### src/rtl/ul_ram_wr_control.sv
// ---------------------------------------------------------------------------
// ul_ram_wr_control
// Write-side controller for the uplink ping-pong frame RAM. Uplink words from
// the framing logic are written into one of two banks (bank 0 at
// BANK0_BASE.., bank 1 at BANK1_BASE..). A bank that holds a complete frame is
// flagged full on UlRAM_wr_state until the read controller hands it back on
// UlRAM_rd_state. Frames aimed at a full bank are dropped and counted.
//
// Ports
//   clk             system clock
//   nRst            asynchronous active-low reset
//   dinEn           input word valid, one word per cycle
//   din             input word
//   sofIn           start-of-frame flag, qualified by dinEn
//   UlRAM_rd_state  per-bank "read out" flags from the read controller
//   UlRAM_wr_state  per-bank "full, unread" flags to the read controller
//   wrRAMEn         RAM write enable
//   wrRAMAddr       RAM write address
//   wrRAMData       RAM write data
//   frameErr        one-cycle pulse: current frame aborted by an early SOF
//   frameDrop       one-cycle pulse: frame dropped because its bank was full
//   dropCnt         saturating count of dropped frames
// ---------------------------------------------------------------------------
module ul_ram_wr_control #(
  parameter int         FRAME_LEN  = 262,
  parameter logic [9:0] BANK0_BASE = 10'd0,
  parameter logic [9:0] BANK1_BASE = 10'd512,
  parameter int         DATA_W     = 10
) (
  input  logic              clk,
  input  logic              nRst,
  input  logic              dinEn,
  input  logic [DATA_W-1:0] din,
  input  logic              sofIn,
  input  logic [1:0]        UlRAM_rd_state,
  output logic [1:0]        UlRAM_wr_state,
  output logic              wrRAMEn,
  output logic [9:0]        wrRAMAddr,
  output logic [DATA_W-1:0] wrRAMData,
  output logic              frameErr,
  output logic              frameDrop,
  output logic [7:0]        dropCnt
);

  localparam logic [8:0] LAST_IDX = 9'(FRAME_LEN - 1);

  typedef enum logic [1:0] {
    S_IDLE,
    S_WR,
    S_DROP
  } state_t;

  state_t     state;
  logic [8:0] idx;
  logic       bank;
  logic [1:0] rd_s;

  function automatic logic [9:0] word_addr(input logic b, input logic [8:0] i);
    return (b ? BANK1_BASE : BANK0_BASE) + {1'b0, i};
  endfunction

  // Single FSM block: all outputs are registered here. A SOF in any state
  // starts a new frame against the current target bank; a non-SOF word only
  // matters while a frame (written or dropped) is in progress.
  always_ff @(posedge clk or negedge nRst) begin
    if (!nRst) begin
      state          <= S_IDLE;
      idx            <= '0;
      bank           <= 1'b0;
      rd_s           <= '0;
      UlRAM_wr_state <= '0;
      wrRAMEn        <= 1'b0;
      wrRAMAddr      <= '0;
      wrRAMData      <= '0;
      frameErr       <= 1'b0;
      frameDrop      <= 1'b0;
      dropCnt        <= '0;
    end else begin
      wrRAMEn   <= 1'b0;
      frameErr  <= 1'b0;
      frameDrop <= 1'b0;

      // Release path: the reader's flag is registered once, and the full flag
      // drops on the cycle after that registered copy is seen high. The bank
      // being written is never full, so the set below never hits a bit that
      // is being cleared here.
      rd_s <= UlRAM_rd_state;
      for (int n = 0; n < 2; n++) begin
        if (rd_s[n]) UlRAM_wr_state[n] <= 1'b0;
      end

      case (state)
        S_IDLE, S_WR, S_DROP: begin
          if (dinEn && sofIn) begin
            idx <= 9'd1;
            if (state == S_WR) frameErr <= 1'b1;
            if (UlRAM_wr_state[bank]) begin
              // Bank still unread: consume the frame without writing. The
              // target bank stays put so frames reach the reader in order.
              frameDrop <= 1'b1;
              if (dropCnt != 8'hFF) dropCnt <= dropCnt + 8'd1;
              state <= S_DROP;
            end else begin
              wrRAMEn   <= 1'b1;
              wrRAMAddr <= word_addr(bank, 9'd0);
              wrRAMData <= din;
              state     <= S_WR;
            end
          end else if (dinEn && (state != S_IDLE)) begin
            if (state == S_WR) begin
              wrRAMEn   <= 1'b1;
              wrRAMAddr <= word_addr(bank, idx);
              wrRAMData <= din;
            end
            if (idx == LAST_IDX) begin
              idx   <= '0;
              state <= S_IDLE;
              if (state == S_WR) begin
                UlRAM_wr_state[bank] <= 1'b1;
                bank                 <= ~bank;
              end
            end else begin
              idx <= idx + 9'd1;
            end
          end
        end
        default: begin
          state <= S_IDLE;
          idx   <= '0;
        end
      endcase
    end
  end

endmodule
### config.mk
export PLATFORM = ihp-sg13g2
export DESIGN_NAME = ul_ram_wr_control
export DESIGN_NICKNAME = d
export VERILOG_FILES = /design/src/rtl/ul_ram_wr_control.sv
export SDC_FILE = /design/constraint.sdc
export NUM_CORES = 1
export LEC_CHECK = 0
export BUFFER_PORTS_ARGS = -buffer_cell sg13g2_buf_2
export CAP_MARGIN = 20
export CORE_ASPECT_RATIO = 1.25
export CORE_MARGIN = 20
export CORE_UTILIZATION = 50
export CTS_CLUSTER_SIZE = 4
export DETAILED_ROUTE_END_ITERATION = 16
export PLACE_DENSITY = 0.87
export SYNTH_ARGS = -nofsm -noshare
export SYNTH_HDL_FRONTEND = slang
export SYNTH_SLANG_ARGS = --single-unit
### constraint.sdc
create_clock -name clk -period 1.3 [get_ports clk]
set_input_delay 0.195 -clock clk [delete_from_list [all_inputs] [get_ports clk]]
set_output_delay 0.195 -clock clk [all_outputs]
set_load 0.03 [all_outputs]
# --- After elaboration in Yosys (flattened, before gate mapping) ---
# Cells that the tools add are included.
op_classes:
  add_sub_neg: 3
  n_mul: 0
  div_mod_pow: 0
  order_cmp: 2
  n_eq_ne: 7
  shift: 0
  muxes: 39
  bitwise: 3
  n_reduce_logical: 12
ops:
  columns: ["op", "n"]
  rows:
  - ["10-bit 2-to-1 mux", 9]
  - ["9-bit 2-to-1 mux", 4]
  - ["2-bit 2-to-1 mux", 10]
  - ["1-bit 2-to-1 mux", 15]
  - ["10-bit by 9-bit adder with 10-bit output", 1]
  - ["9-bit by 1-bit adder with 9-bit output (second input constant)", 1]
  - ["9-bit equality test (second input constant)", 1]
  - ["8-bit by 1-bit adder with 8-bit output (second input constant)", 1]
  - ["8-bit != test (second input constant)", 1]
  - ["4-bit AND reduction", 2]
  - ["3-bit != test (second input constant)", 2]
  - ["2-bit nonzero test", 3]
  - ["5-bit AND reduction", 1]
  - ["1-bit logical AND", 3]
  - ["3-bit OR reduction", 1]
  - ["2-bit by 1-bit equality test with 1-bit output (second input constant)", 1]
  - ["2-bit equality test (second input constant)", 1]
  - ["2-bit logical NOT", 1]
  - ["1-bit by 2-bit < comparator with 1-bit output (second input constant)", 1]
  - ["2-bit != test (second input constant)", 1]
  - ["1-bit inverter", 2]
  - ["2-bit OR", 1]
  - ["2-bit AND reduction", 1]
  - ["1-bit demux with 1-bit select", 1]
  - ["1-bit greater-or-equal comparator (second input constant)", 1]
word_totals:
  reg_bits: 47
  latch_bits: 0
  mem_bits_rw: 0
  rom_bits: 0
  in_bits: 16
  word_cells: 77
  mem_count: 0

# --- Depth between registers and ports, before layout ---
# Gate-level depths: netlist (run 1).
logic_depth:
  depth_word: 10
  ltp_mapped: 6

# --- Least setup slack after synthesis (run 1) ---
# OpenSTA, ideal clock, no wires.
synth_timing:
  path_type: "reg2reg"
  start: "reg UlRAM_wr_state[0]"
  end: "reg dropCnt[6]"
  setup_ps: 123
  t_arrival_ps: 959
  t_required_ps: 1177
  path_slack_ps: 218
  stages_incl_launch_ff: 6
  period_less_slack_ps: 1082
  path_cell_list: "dfrbpq_1 -> mux2_2 -> nand4_1 -> buf_4 -> nor4_2 -> mux2_1"
synth_via:
  elab_chain_len: 3
synth_rtl:
  columns: ["item", "line", "source"]
  rows:
  - ["start: declaration", "36", "output logic [1:0] UlRAM_wr_state,"]
  - ["start signal: assignment", "71", "UlRAM_wr_state <= '0;"]
  - ["start signal: indexed assignment", "89", "if (rd_s[n]) UlRAM_wr_state[n] <= 1'b0;"]
  - ["start signal: indexed assignment", "119", "UlRAM_wr_state[bank] <= 1'b1;"]
  - ["1-bit 2-to-1 mux (implied by the code) (2 in a row)", "97", "if (UlRAM_wr_state[bank]) begin"]
  - ["4-bit AND reduction (no source line)", null, null]
  - ["end signal: assignment", "101", "if (dropCnt != 8'hFF) dropCnt <= dropCnt + 8'd1;"]
  - ["end: declaration", "42", "output logic [7:0] dropCnt"]
# Every way passes these cells. The select of a mux whose other input is x is not followed.
# A chain may end at the register's enable or synchronous reset.

# --- Worst setup path after layout (run 1) ---
layout_timing:
  start: "reg state[0]"
  end: "reg dropCnt[3]"
layout_via:
  elab_chain_len: 3
layout_rtl:
  columns: ["item", "line", "source"]
  rows:
  - ["start: declaration", "53", "state_t state;"]
  - ["start signal: assignment", "67", "state <= S_IDLE;"]
  - ["start signal: assignment", "102", "state <= S_DROP;"]
  - ["start signal: assignment", "107", "state <= S_WR;"]
  - ["2-bit by 1-bit equality test with 1-bit output, or another cell as far along", "92", "case (state)"]
  - ["3-bit OR reduction *", "92", null]
  - ["4-bit AND reduction (no source line) *", null, null]
# Every way passes the cells marked *; elsewhere a longest branch is shown, timed or not.

==> run summary, run 1 <==
The commonest cells after synthesis are 47 x sg13g2_dfrbpq_1, 23 x sg13g2_inv_1, 19 x sg13g2_o21ai_1. Summing all multi-input logic gate instances after layout gives 0.00128 mm². The fraction of layout cells with a size suffix above 1 came out at 0.244. The distinct cell type count of the synthesized netlist is 27. The number of warnings reported in the yosys synthesis log is 1. By area the synthesized netlist is led by sg13g2_dfrbpq_1 61%, sg13g2_mux2_1 6.2%, sg13g2_o21ai_1 4.5%. The count of buffers added on input and output ports is 48. The root cell of the clock tree is sg13g2_buf_4. The total via count in the routed design is 1487. The number of search-and-repair iterations in the first detailed-routing pass came out at 4. The final-report max-slew violation count is 0. The number of tap cells inserted is 0.

The first global-routing pass estimated 9850 µm of wire. Tracing the worst setup path back leads to its startpoint at state[0]. The register area share after synthesis is 0.606. The final-report setup violation count came out at 0. The final cycle utilization of the critical path came out at 0.929. The instance count after placement with tap cells included came out at 252. The worst setup path is launched from a flop. The run finished with clean final reports. The area taken by flip-flops and latches is 0.00230 mm². Max-cap violations in this run came to 0. The number of global-route vias before repair came out at 1521. The simple-gate area share of the yosys netlist came out at 0.151. The number of clock sinks seen by CTS came out at 47.

The slew at the pin closest to its max-slew limit is 0.377 ns. The overall die area came out at 0.0162 mm². The maximum level of the CTS H-tree came out at 3.

By instance count, the leading cell after synthesis is sg13g2_dfrbpq_1. The non-filler instance count after layout came out at 262. The number of synthesized register bits is 47. The number of fill cells is 388.

The share of the synthesized area in compound gates (AO/OA/AOI/OAI) is 0.0726. The final routed DRC violation total came out at 0. The final layout net count is 279. The wire length per cell after detailed routing came out at 24.2 µm. TritonCTS built the clock tree.

The longest clock path from root to sink contains 2 buffers. The setup clock skew after layout came out at 0.00421 ns. The die is 137 µm tall. The hold path startpoint is UlRAM_rd_state[1]. In this run, post-CTS repair resized a total of 0 instances. The path class of the tightest hold or removal check is in2reg.

The share of total power in combinational logic came out at 0.103. The number of buffers inserted to repair setup after CTS is 0. The top-level I/O count came out at 49.

The area added between synthesis and finish came out at 16.0%. The total negative slack came out at 0 ns. The internal portion of total power is 2.45 mW.

Along the worst path, the maximum fanout reaches 7. The initial utilization of the core area, before any placement, comes to 0.517. The setup check on the worst reg-to-reg path leaves a slack of 0.09 ns.

The fraction of power consumed by sequential logic is 0.714. The arrival time reported for the critical path endpoint is 1.30 ns. The switching power share of the total is 0.177. The largest net degree at the start of global routing came out at 9. The number of cell rows came out at 25. The power density of the placed cells came out at 676 mW/mm². The worst path buffer plus inverter count is 1. The die span in x is 118 µm. The synthesized design spends more area on one cell type than any other, namely sg13g2_dfrbpq_1. The clock transition at the register clock pins on the worst setup and hold paths after CTS is 0.04 ns. In the final routing, the length of wire on Metal2 measures 3760 µm. The data required time of the critical path came out at 1.40 ns. The switching component of the power came out at 0.528 mW. The worst relative slew slack is 0.850. The count of antenna diodes in the layout came out at 0.

The number of clock buffers added by TritonCTS is 9. The worst-case IR drop observed on VDD is 4.56 mV. The number of max-fanout violations in the final report is 0. The mean post-synth cell area came out at 19.7 µm². The gate count of the mapped netlist is 193. The total routing resource utilization after global routing is 0.0550. For this design the static power due to leakage is 206 nW. The dominant delay contributor by cell family on the critical path is simple AND/OR/NAND/NOR gates. Dividing the detail-routed via count by the number of cells gives 5.68. The detailed router finished its first iteration with 61 violations. The congestion estimate from routability-driven global placement came to 0.495.

The detailed-routed wire length on Metal3 came out at 2510 µm. The largest individual stage delay along the critical path comes from the cell sg13g2_nor4_1. In this run the critical register-to-register path is launched from state[0]. The clock group share of total power came out at 0.183.

At the later pin of the worst-skew pair, clock insertion delay measures 0.22 ns. The total nets after synthesis came out at 209. For this run, the top clock speed supported by timing is 828 MHz. The multiplexer share of the synthesized area came out at 0.0673. Of the total synthesized cell area, the portion taken by XOR and XNOR cells is 0.0458. The critical path class is reg2reg. The number of hold violations in the final report is 0.

In this run the remaining antenna-violating nets after routing total 0. The sum of routed wire length over all layers came out at 6350 µm. The HPWL reported at the end of detailed placement came out at 5070 µm. STA classifies the critical path endpoint as a flop. The longest individual stage delay on the worst path is 0.26 ns. After synthesis, the largest family of logic cells by area is simple AND/OR/NAND/NOR gates.

The time the final worst path needs with I/O delays and setup is 1.21 ns. Setup repair after global routing left no endpoint under its margin. The final cell utilization of the core came out at 0.600. The critical path goes through nand2_1, nand4_1, buf_1, nor4_1, xor2_1.

The remaining global-route overflow is 0. The area fraction of the dominant cell type after synthesis came out at 0.606. The total core area came out at 0.00735 mm².

The number of antenna violations at the first check in global routing came out at 0. The Metal4 routed wirelength came out at 73 µm. The most instantiated flip-flop cell in the synthesis netlist is sg13g2_dfrbpq_1. The hold buffer count at CTS came out at 0. The cell area that synthesis handed to floorplanning was 0.00380 mm².
==> power groups by stage <==
stage / Clock [mW] / Combinational (mW) / Sequential (mW)
2_1_floorplan: 0 / 0.130 / 2.20
3_3_place_gp: 0 / 0.303 / 2.15
3_5_place_dp: 0 / 0.309 / 2.15
4_1_cts: 0.563 / 0.310 / 2.13
5_1_grt: 0.612 / 0.329 / 2.14
6_report: 0.545 / 0.306 / 2.13
==> cells in the final DEF, fill, tap and decap left out, types with 2 or more instances in the layout <==
cell type	instances
sg13g2_buf_2	51
sg13g2_dfrbpq_1	47
sg13g2_inv_1	24
sg13g2_o21ai_1	19
sg13g2_nand2_1	16
sg13g2_buf_1	14
sg13g2_mux2_1	13
sg13g2_nor2_1	12
sg13g2_xnor2_1	10
sg13g2_buf_4	9
sg13g2_nor3_1	6
sg13g2_nand4_1	5
sg13g2_nor4_1	5
sg13g2_nand3_1	4
sg13g2_a21oi_1	4
sg13g2_and2_1	4
sg13g2_nor2b_1	4
sg13g2_a21o_1	3
sg13g2_nand2b_1	2
sg13g2_nor4_2	2
sg13g2_a221oi_1	2
sg13g2_xor2_1	2
==> layout make-up <==
| class | instances | area share |
|---|---|---|
| Sequential cell | 47 | 0.522 |
| Inverter | 23 | 0.0284 |
| Clock buffer | 9 | 0.0296 |
| Multi-Input combinational cell | 117 | 0.291 |
| Timing Repair Buffer | 65 | 0.128 |
| Clock inverter | 1 | 0.00123 |
==> final timing paths <==
check / endpoint / cells after the start
max in group asynchronous: wrRAMAddr[3] / 3
min in group asynchronous: dropCnt[6] / 1
max: dropCnt[3] / 5
max reg2reg: dropCnt[3] / 5
min reg2reg: wrRAMAddr[7] / 2
min: rd_s[1] / 1
==> through the flow <==
| stage | hold slack (ns) | total power [mW] | setup slack [ns] | instance area [µm²] |
|---|---|---|---|---|
| finish | 0.0556 | 2.98 | 0.0919 | 4410 |
| global route | 0.0290 | 3.08 | 0.0175 | 4410 |
| CTS | 0.0479 | 3.00 | 0.111 | 4410 |
| detailed placement | 0.286 | 2.46 | 0.131 | 4270 |
| global placement | 0.282 | 2.45 | 0.164 | 4270 |
| floorplan | 0.227 | 2.33 | 0.218 | 3800 |
==> routing by layer <==
layer	share of wire	global-route usage	vias up
Metal3	0.40	0.0775	20
Metal1	-	-	822
Metal4	0.012	0	0
Metal5	0	0	-
Metal2	0.59	0.151	645
==> logic make-up after synthesis <==
logic type | count (synthesis)
XOR/XNOR | 12
flip-flops | 47
buffers and inverters | 29
multiplexers | 14
AND/OR/NAND/NOR | 63
AO/OA/AOI/OAI | 28
==> flip-flops by register name, indices dropped and copies added, names as in the netlist <==
name and flops:
wrRAMAddr 10, wrRAMData 10, idx 9, dropCnt 8, UlRAM_wr_state 2, rd_s 2, state 2, bank 1
frameDrop 1, frameErr 1, wrRAMEn 1
==> worst reg2reg max path, stage by stage, from the launching register on <==
cell,delay (ns)
sg13g2_dfrbpq_1,0.22
sg13g2_nand2_1,0.14
sg13g2_nand4_1,0.15
sg13g2_buf_1,0.16
sg13g2_nor4_1,0.26
sg13g2_xor2_1,0.16
No activity file was read; power rests on OpenSTA's default activity.
==> run 2, diff against run 1 <==
--- a/config.mk
+++ b/config.mk
@@ -7,12 +7,14 @@
 export LEC_CHECK = 0
 export BUFFER_PORTS_ARGS = -buffer_cell sg13g2_buf_2
 export CAP_MARGIN = 20
+export CELL_PAD_IN_SITES_DETAIL_PLACEMENT = 1
+export CELL_PAD_IN_SITES_GLOBAL_PLACEMENT = 1
 export CORE_ASPECT_RATIO = 1.25
 export CORE_MARGIN = 20
-export CORE_UTILIZATION = 50
+export CORE_UTILIZATION = 44
 export CTS_CLUSTER_SIZE = 4
 export DETAILED_ROUTE_END_ITERATION = 16
-export PLACE_DENSITY = 0.87
+export PLACE_DENSITY = 0.92
 export SYNTH_ARGS = -nofsm -noshare
 export SYNTH_HDL_FRONTEND = slang
 export SYNTH_SLANG_ARGS = --single-unit
==> run summary, run 2 (synthesized netlist as in run 1, its figures left out) <==
The startpoint identified for the worst register-to-register timing path is bank. The count of antenna diodes in the layout came out at 0. The run finished with clean final reports. The number of antenna violations at the first check in global routing is 0.

The number of max-fanout violations in the final report came to 0. The tool flagged a number of max-cap violations equal to 0. The design draws 2.99 mW. Entering global routing, the biggest net connects 9 pins. The overall die area came out at 0.0177 mm².

The data required time of the critical path is 1.41 ns. The area added between synthesis and finish is 16.4%. The worst setup path is captured at a flop. The final-report setup violation count is 0. Hold is met by 0.0549 ns. The number of buffers inserted by port buffering is 48. The die span in x is 123 µm.

The total core area came out at 0.00811 mm². Dividing the detail-routed via count by the number of cells gives 5.97. The number of tap cells inserted came out at 0. Once the clock tree was built, the resizer swapped 0 gates to a different size. The HPWL reported at the end of detailed placement came out at 5810 µm. The type of the worst min-delay path is in2reg. The total routing resource utilization after global routing is 0.0592. The post-layout instance area came out at 0.00442 mm². The final routed DRC violation total is 0. The instance area at placement is 0.00429 mm².

The starting density of the core is 0.468. After detailed routing, the average wire length per cell comes to 27.3 µm. The CTS tree is built. The leading cell type in the layout, fill and taps excluded is sg13g2_buf_2.

The violation count after the first detailed-route iteration came out at 107. The number of global-route vias before repair came out at 1702. STA puts the critical path data arrival time at 1.30 ns. In this run the vertical extent of the chip is 144 µm.

The power density of the placed cells is 677 mW/mm². The area taken by flip-flops and latches came out at 0.00230 mm². The routability-driven placement congestion ratio is 0.508. In this run the most critical hold path is launched from UlRAM_rd_state[1]. Before antenna repair, the detailed router went through 4 iterations. The library cells used most frequently in the layout, excluding fill and tap cells, are 51 x sg13g2_buf_2, 47 x sg13g2_dfrbpq_1, 24 x sg13g2_inv_1, 19 x sg13g2_o21ai_1, 16 x sg13g2_nand2_1. The number of hold violations in the final report was 0. In the final routing, the length of wire on Metal2 measures 4330 µm. Setup repair after global routing left no endpoint under its margin. The setup clock skew after layout came out at 0.00527 ns. The worst-case IR drop observed on VDD is 4.08 mV.

The placement-stage worst setup slack came out at 0.130 ns. The root cell of the clock tree is sg13g2_buf_4. The smallest setup slack after layout is 0.116 ns. The number of fill cells came out at 541. For this run, the top clock speed supported by timing is 844 MHz. In this run the number of H-tree levels came out at 3. The initialized floorplan defines 26 standard-cell rows.

After clock tree synthesis, the setup repair step added 0 buffers. The largest fanout on the critical path came out at 8. The final cycle utilization of the critical path is 0.911.

The clock latency on the worst-skew pair is 0.23 ns. Measured on the finished design, the core utilization comes to 0.545. The routed layout has 1569 vias. The largest registers in the layout are wrRAMAddr (10), wrRAMData (10), idx (9). The total negative slack is 0 ns.

Including well taps, the total number of placed cells is 253. The top-level I/O count came out at 49. The worst relative slew slack came out at 0.849. The count of nets left with antenna violations once routing finished came out at 0. Summed over all nets, wire length on Metal3 after detailed routing comes to 2750 µm. Summed over all layers, the global routing overflow is 0. The leakage power figure is 225 nW. For the pin with the worst max-slew slack, the measured transition is 0.379 ns. The maximum count of clock buffers along a single path is 2. Once layout is complete, the cells apart from fillers number 263. The net count of the finished layout is 280. The detailed router used layers up to and including Metal4.

The area used by multi-input combinational logic came out at 0.00128 mm². The critical path in this run is classified as reg2reg. The final-report max-slew violation count is 0. The first global-routing pass estimated 11400 µm of wire. The worst path needs 1.18 ns of the cycle, external delays included. The sum of routed wire length over all layers is 7170 µm.

The fraction of layout cells with a size suffix above 1 came out at 0.247. The startpoint of the worst setup timing path is bank. The number of clock sinks seen by CTS is 47. Clock-pin slew was measured on the worst setup and hold paths at 0.04 ns. The number of clock buffers added by TritonCTS is 9. Detailed routing placed a total of 86 µm of wire on Metal4. STA classifies the critical path startpoint as a flop. For this design, the CTS-stage hold fixing added 0 buffers.
-- run 2: cell count changes in the layout (fill, tap and decap cells not counted), sizes merged --
cell	previous run	this run
buf	74	75
-- run 2: power by group --
part           total, mW  internal (mW)  switching [mW]
combinational      0.322          0.130           0.192
clock              0.545          0.256           0.288
sequential          2.13           2.07          0.0599
-- run 2: cell type report --
type / instances / area share
sequential: 47 / 0.521
multi-input combinational: 117 / 0.290
clock inverter: 1 / 0.00123
timing repair buffer: 66 / 0.131
inverter: 23 / 0.0283
clock buffer: 9 / 0.0295
-- run 2: path summary, 6_finish.rpt --
kind                            slack, ns           end  depth (start not counted)
worst max-delay path                 0.12    dropCnt[6]                          5
worst min-delay path                 0.05       rd_s[1]                          1
worst max register to register       0.12    dropCnt[6]                          5
worst min register to register       0.29    dropCnt[3]                          1
max in group asynchronous            0.75  wrRAMAddr[3]                          3
min in group asynchronous            0.21     frameDrop                          1
-- run 2: critical path, stage by stage, from the launching register on --
cell             delay (ns)
sg13g2_dfrbpq_1        0.21
sg13g2_mux2_2          0.17
sg13g2_nand4_1         0.13
sg13g2_buf_1           0.17
sg13g2_nor4_2          0.20
sg13g2_mux2_1          0.20
-- run 2: layer usage --
metal   up-vias  track usage
Metal5        -            0
Metal4        0            0
Metal3       16       0.0773
Metal2      723        0.175
Metal1      830            -
==> run 3, diff against run 2 <==
--- a/config.mk
+++ b/config.mk
@@ -5,6 +5,7 @@
 export SDC_FILE = /design/constraint.sdc
 export NUM_CORES = 1
 export LEC_CHECK = 0
+export ABC_CLOCK_PERIOD_IN_PS = 1300
 export BUFFER_PORTS_ARGS = -buffer_cell sg13g2_buf_2
 export CAP_MARGIN = 20
 export CELL_PAD_IN_SITES_DETAIL_PLACEMENT = 1
@@ -12,9 +13,9 @@
 export CORE_ASPECT_RATIO = 1.25
 export CORE_MARGIN = 20
 export CORE_UTILIZATION = 44
-export CTS_CLUSTER_SIZE = 4
 export DETAILED_ROUTE_END_ITERATION = 16
 export PLACE_DENSITY = 0.92
+export SETUP_SLACK_MARGIN = 0.5
 export SYNTH_ARGS = -nofsm -noshare
 export SYNTH_HDL_FRONTEND = slang
 export SYNTH_SLANG_ARGS = --single-unit
==> run summary, run 3 (synthesized netlist as in run 1, its figures left out) <==
The flow ran to the end, and the final reports show no timing, DRC or antenna violations. Setup violations remaining at the end of the flow were counted as 0. The top-level I/O count is 49. The number of fill cells came out at 512. The reg-to-reg setup timing slack is 0.17 ns. After detailed routing, the average wire length per cell comes to 31.1 µm. The Metal2 wire length came out at 6260 µm. In this design, the stage delay of the slowest critical-path cell is 0.23 ns. After detailed placement, the design holds a cell count of 253. For the worst setup path, the data required time is 1.41 ns.

The worst relative slew slack is 0.902. The number of CTS-inserted buffers is 9. The maximum level of the CTS H-tree came out at 3. The time the final worst path needs with I/O delays and setup came out at 1.13 ns. The CTS tree is built. The global-route wire length before repair is 13300 µm. In this run, the number of DRC markers left after iteration 0 of detailed routing was 180.

The hold buffer count at CTS is 0. The total via count in the routed design is 1905. The tightest min-delay check is of the in2reg type. The number of antenna violations at the first check in global routing is 0. The initial utilization of the core area, before any placement, comes to 0.468.

Summed over all nets, wire length on Metal4 after detailed routing comes to 302 µm. The remaining global-route overflow is 0. The area used by multi-input combinational logic came out at 0.00140 mm².

The fraction of layout cells with a size suffix above 1 is 0.414. Broken down by cell family, the worst path's largest delay share belongs to simple AND/OR/NAND/NOR gates. The number of clock sinks seen by CTS is 47. The number of global-route vias before repair is 1890.

The clock latency on the worst-skew pair came out at 0.24 ns. The final layout contains 332 nets. Measured in cells, the most critical reg-to-reg path has a length of 6. The critical path class is reg2reg. The congestion estimate from routability-driven global placement came to 0.515.

The die covers 0.0177 mm². Along the worst path, the maximum fanout reaches 7. The number of max-fanout violations in the final report is 0.

In this run the power density over the cells is 625 mW/mm². The sum of routed wire length over all layers is 9990 µm. Measured on the finished design, the core utilization comes to 0.645. The path with the worst hold slack has its endpoint at rd_s[1]. The cell sitting at the root of the clock tree is a sg13g2_buf_4. The number of buffers inserted by port buffering is 48. After detailed routing, the number of remaining DRC violations is 0. The library cells used most frequently in the layout, excluding fill and tap cells, are 55 x sg13g2_buf_2, 49 x sg13g2_buf_1, 25 x sg13g2_dfrbpq_1, 22 x sg13g2_dfrbpq_2. The worst setup path is launched from a flop. Data on the critical path arrives at its endpoint at 1.23 ns. The critical path contains buffers and inverters numbering 2 combined. For this design the static power due to leakage is 179 nW. The number of hold violations in the final report came out at 0. The maximum count of clock buffers along a single path is 2. The final-report max-slew violation count came out at 0.

The hold path startpoint is UlRAM_rd_state[1]. The total routing resource utilization after global routing came out at 0.0694. On the critical path, the stage with the largest delay is an instance of sg13g2_dfrbpq_2. After clock tree synthesis, the clock-pin slew on the worst setup and hold paths is 0.05 ns. The count of nets left with antenna violations after detail routing came out at 0. The number of tap cells inserted is 0. Max-cap violations in this run came to 0.

The die span in x came out at 123 µm. STA classifies the critical path endpoint as a flop. Summing all placed instances gives a cell area of 0.00434 mm². The HPWL reported at the end of detailed placement is 5540 µm.

The total core area came out at 0.00811 mm². Setup repair after global routing could not meet its margin everywhere. After routing, the total negative slack on setup checks comes to 0 ns. The cell depth of the worst min-delay path came out at 1. The routed design uses 3400 µm of Metal3 wire. Excluding fillers, the count of instances in the completed layout stands at 321. Measured along the y axis, the die boundary spans 144 µm.

The number of cell rows is 26. The area added between synthesis and finish came out at 37.6%. The leading cell type in the layout, fill and taps excluded is sg13g2_buf_2. The highest attainable clock frequency is 889 MHz. The count of antenna diodes in the layout is 0. At the pin with the least slew margin, the transition time is 0.245 ns. Between clock sinks in the finished design, the worst skew comes to 0.00783 ns. The largest registers in the layout are wrRAMAddr (10), wrRAMData (10), idx (9). The worst-case IR drop observed on VDD is 4.59 mV. The final cycle utilization of the critical path is 0.866. The area taken by flip-flops and latches came out at 0.00234 mm². The largest net degree at the start of global routing is 9. The endpoint identified for the worst register-to-register timing path is dropCnt[2]. The via count normalized by instance count is 5.93. The first detailed-routing pass took 4 iterations.

The critical path goes through nand2_1, nand4_1, buf_2, buf_1, nor3_1, xnor2_1. The post-layout instance area came out at 0.00523 mm². The reg-to-reg startpoint is state[0].
-- run 3: changes by cell type in the layout (fill, tap and decap cells not counted), sizes merged --
cell and change:
buf +58
-- run 3: area by class of cell --
class,count,share of cell area
Clock buffer,15,0.0333
Clock inverter,1,0.00104
Inverter,23,0.0250
Multi-Input combinational cell,117,0.268
Sequential cell,47,0.448
Timing Repair Buffer,118,0.224
-- run 3: worst max-delay path by stage --
stage | slack (ns) | depth (start not counted) | start | end
after floorplan | 0.29 | 5 | UlRAM_wr_state[0] | dropCnt[6]
after global placement | 0.20 | 5 | bank | dropCnt[6]
after detailed placement | 0.16 | 5 | bank | dropCnt[6]
after CTS | 0.25 | 5 | bank | dropCnt[6]
after global routing | 0.10 | 6 | state[0] | dropCnt[5]
final | 0.17 | 6 | state[0] | dropCnt[2]
-- run 3: per-layer routing --
metal / vias up / part of all wire / GRT usage
Metal1: 935 / - / -
Metal3: 47 / 0.34 / 0.0862
Metal4: 3 / 0.030 / 0
Metal5: - / 0.0021 / 0
Metal2: 920 / 0.63 / 0.211
-- run 3: repair_timing --
| item | in CTS | in global routing |
|---|---|---|
| pin swaps | 15 | 17 |
| setup buffers | 37 | 15 |
| endpoints found under the setup margin | 46 | 52 |
| resized for setup | 34 | 34 |
-- run 3: per-stage QoR --
| step | power [mW] | setup WS [ns] | hold slack, ns |
|---|---|---|---|
| after floorplan | 2.35 | 0.289 | 0.227 |
| after global placement | 2.47 | 0.201 | 0.279 |
| after detailed placement | 2.48 | 0.163 | 0.287 |
| after CTS | 3.16 | 0.248 | 0.0431 |
| after global routing | 3.37 | 0.101 | 0.0123 |
| final | 3.27 | 0.175 | 0.0447 |
-- run 3: power by group --
part / internal, mW / switching (mW)
logic: 0.220 / 0.260
clock network: 0.309 / 0.344
registers: 2.08 / 0.0613
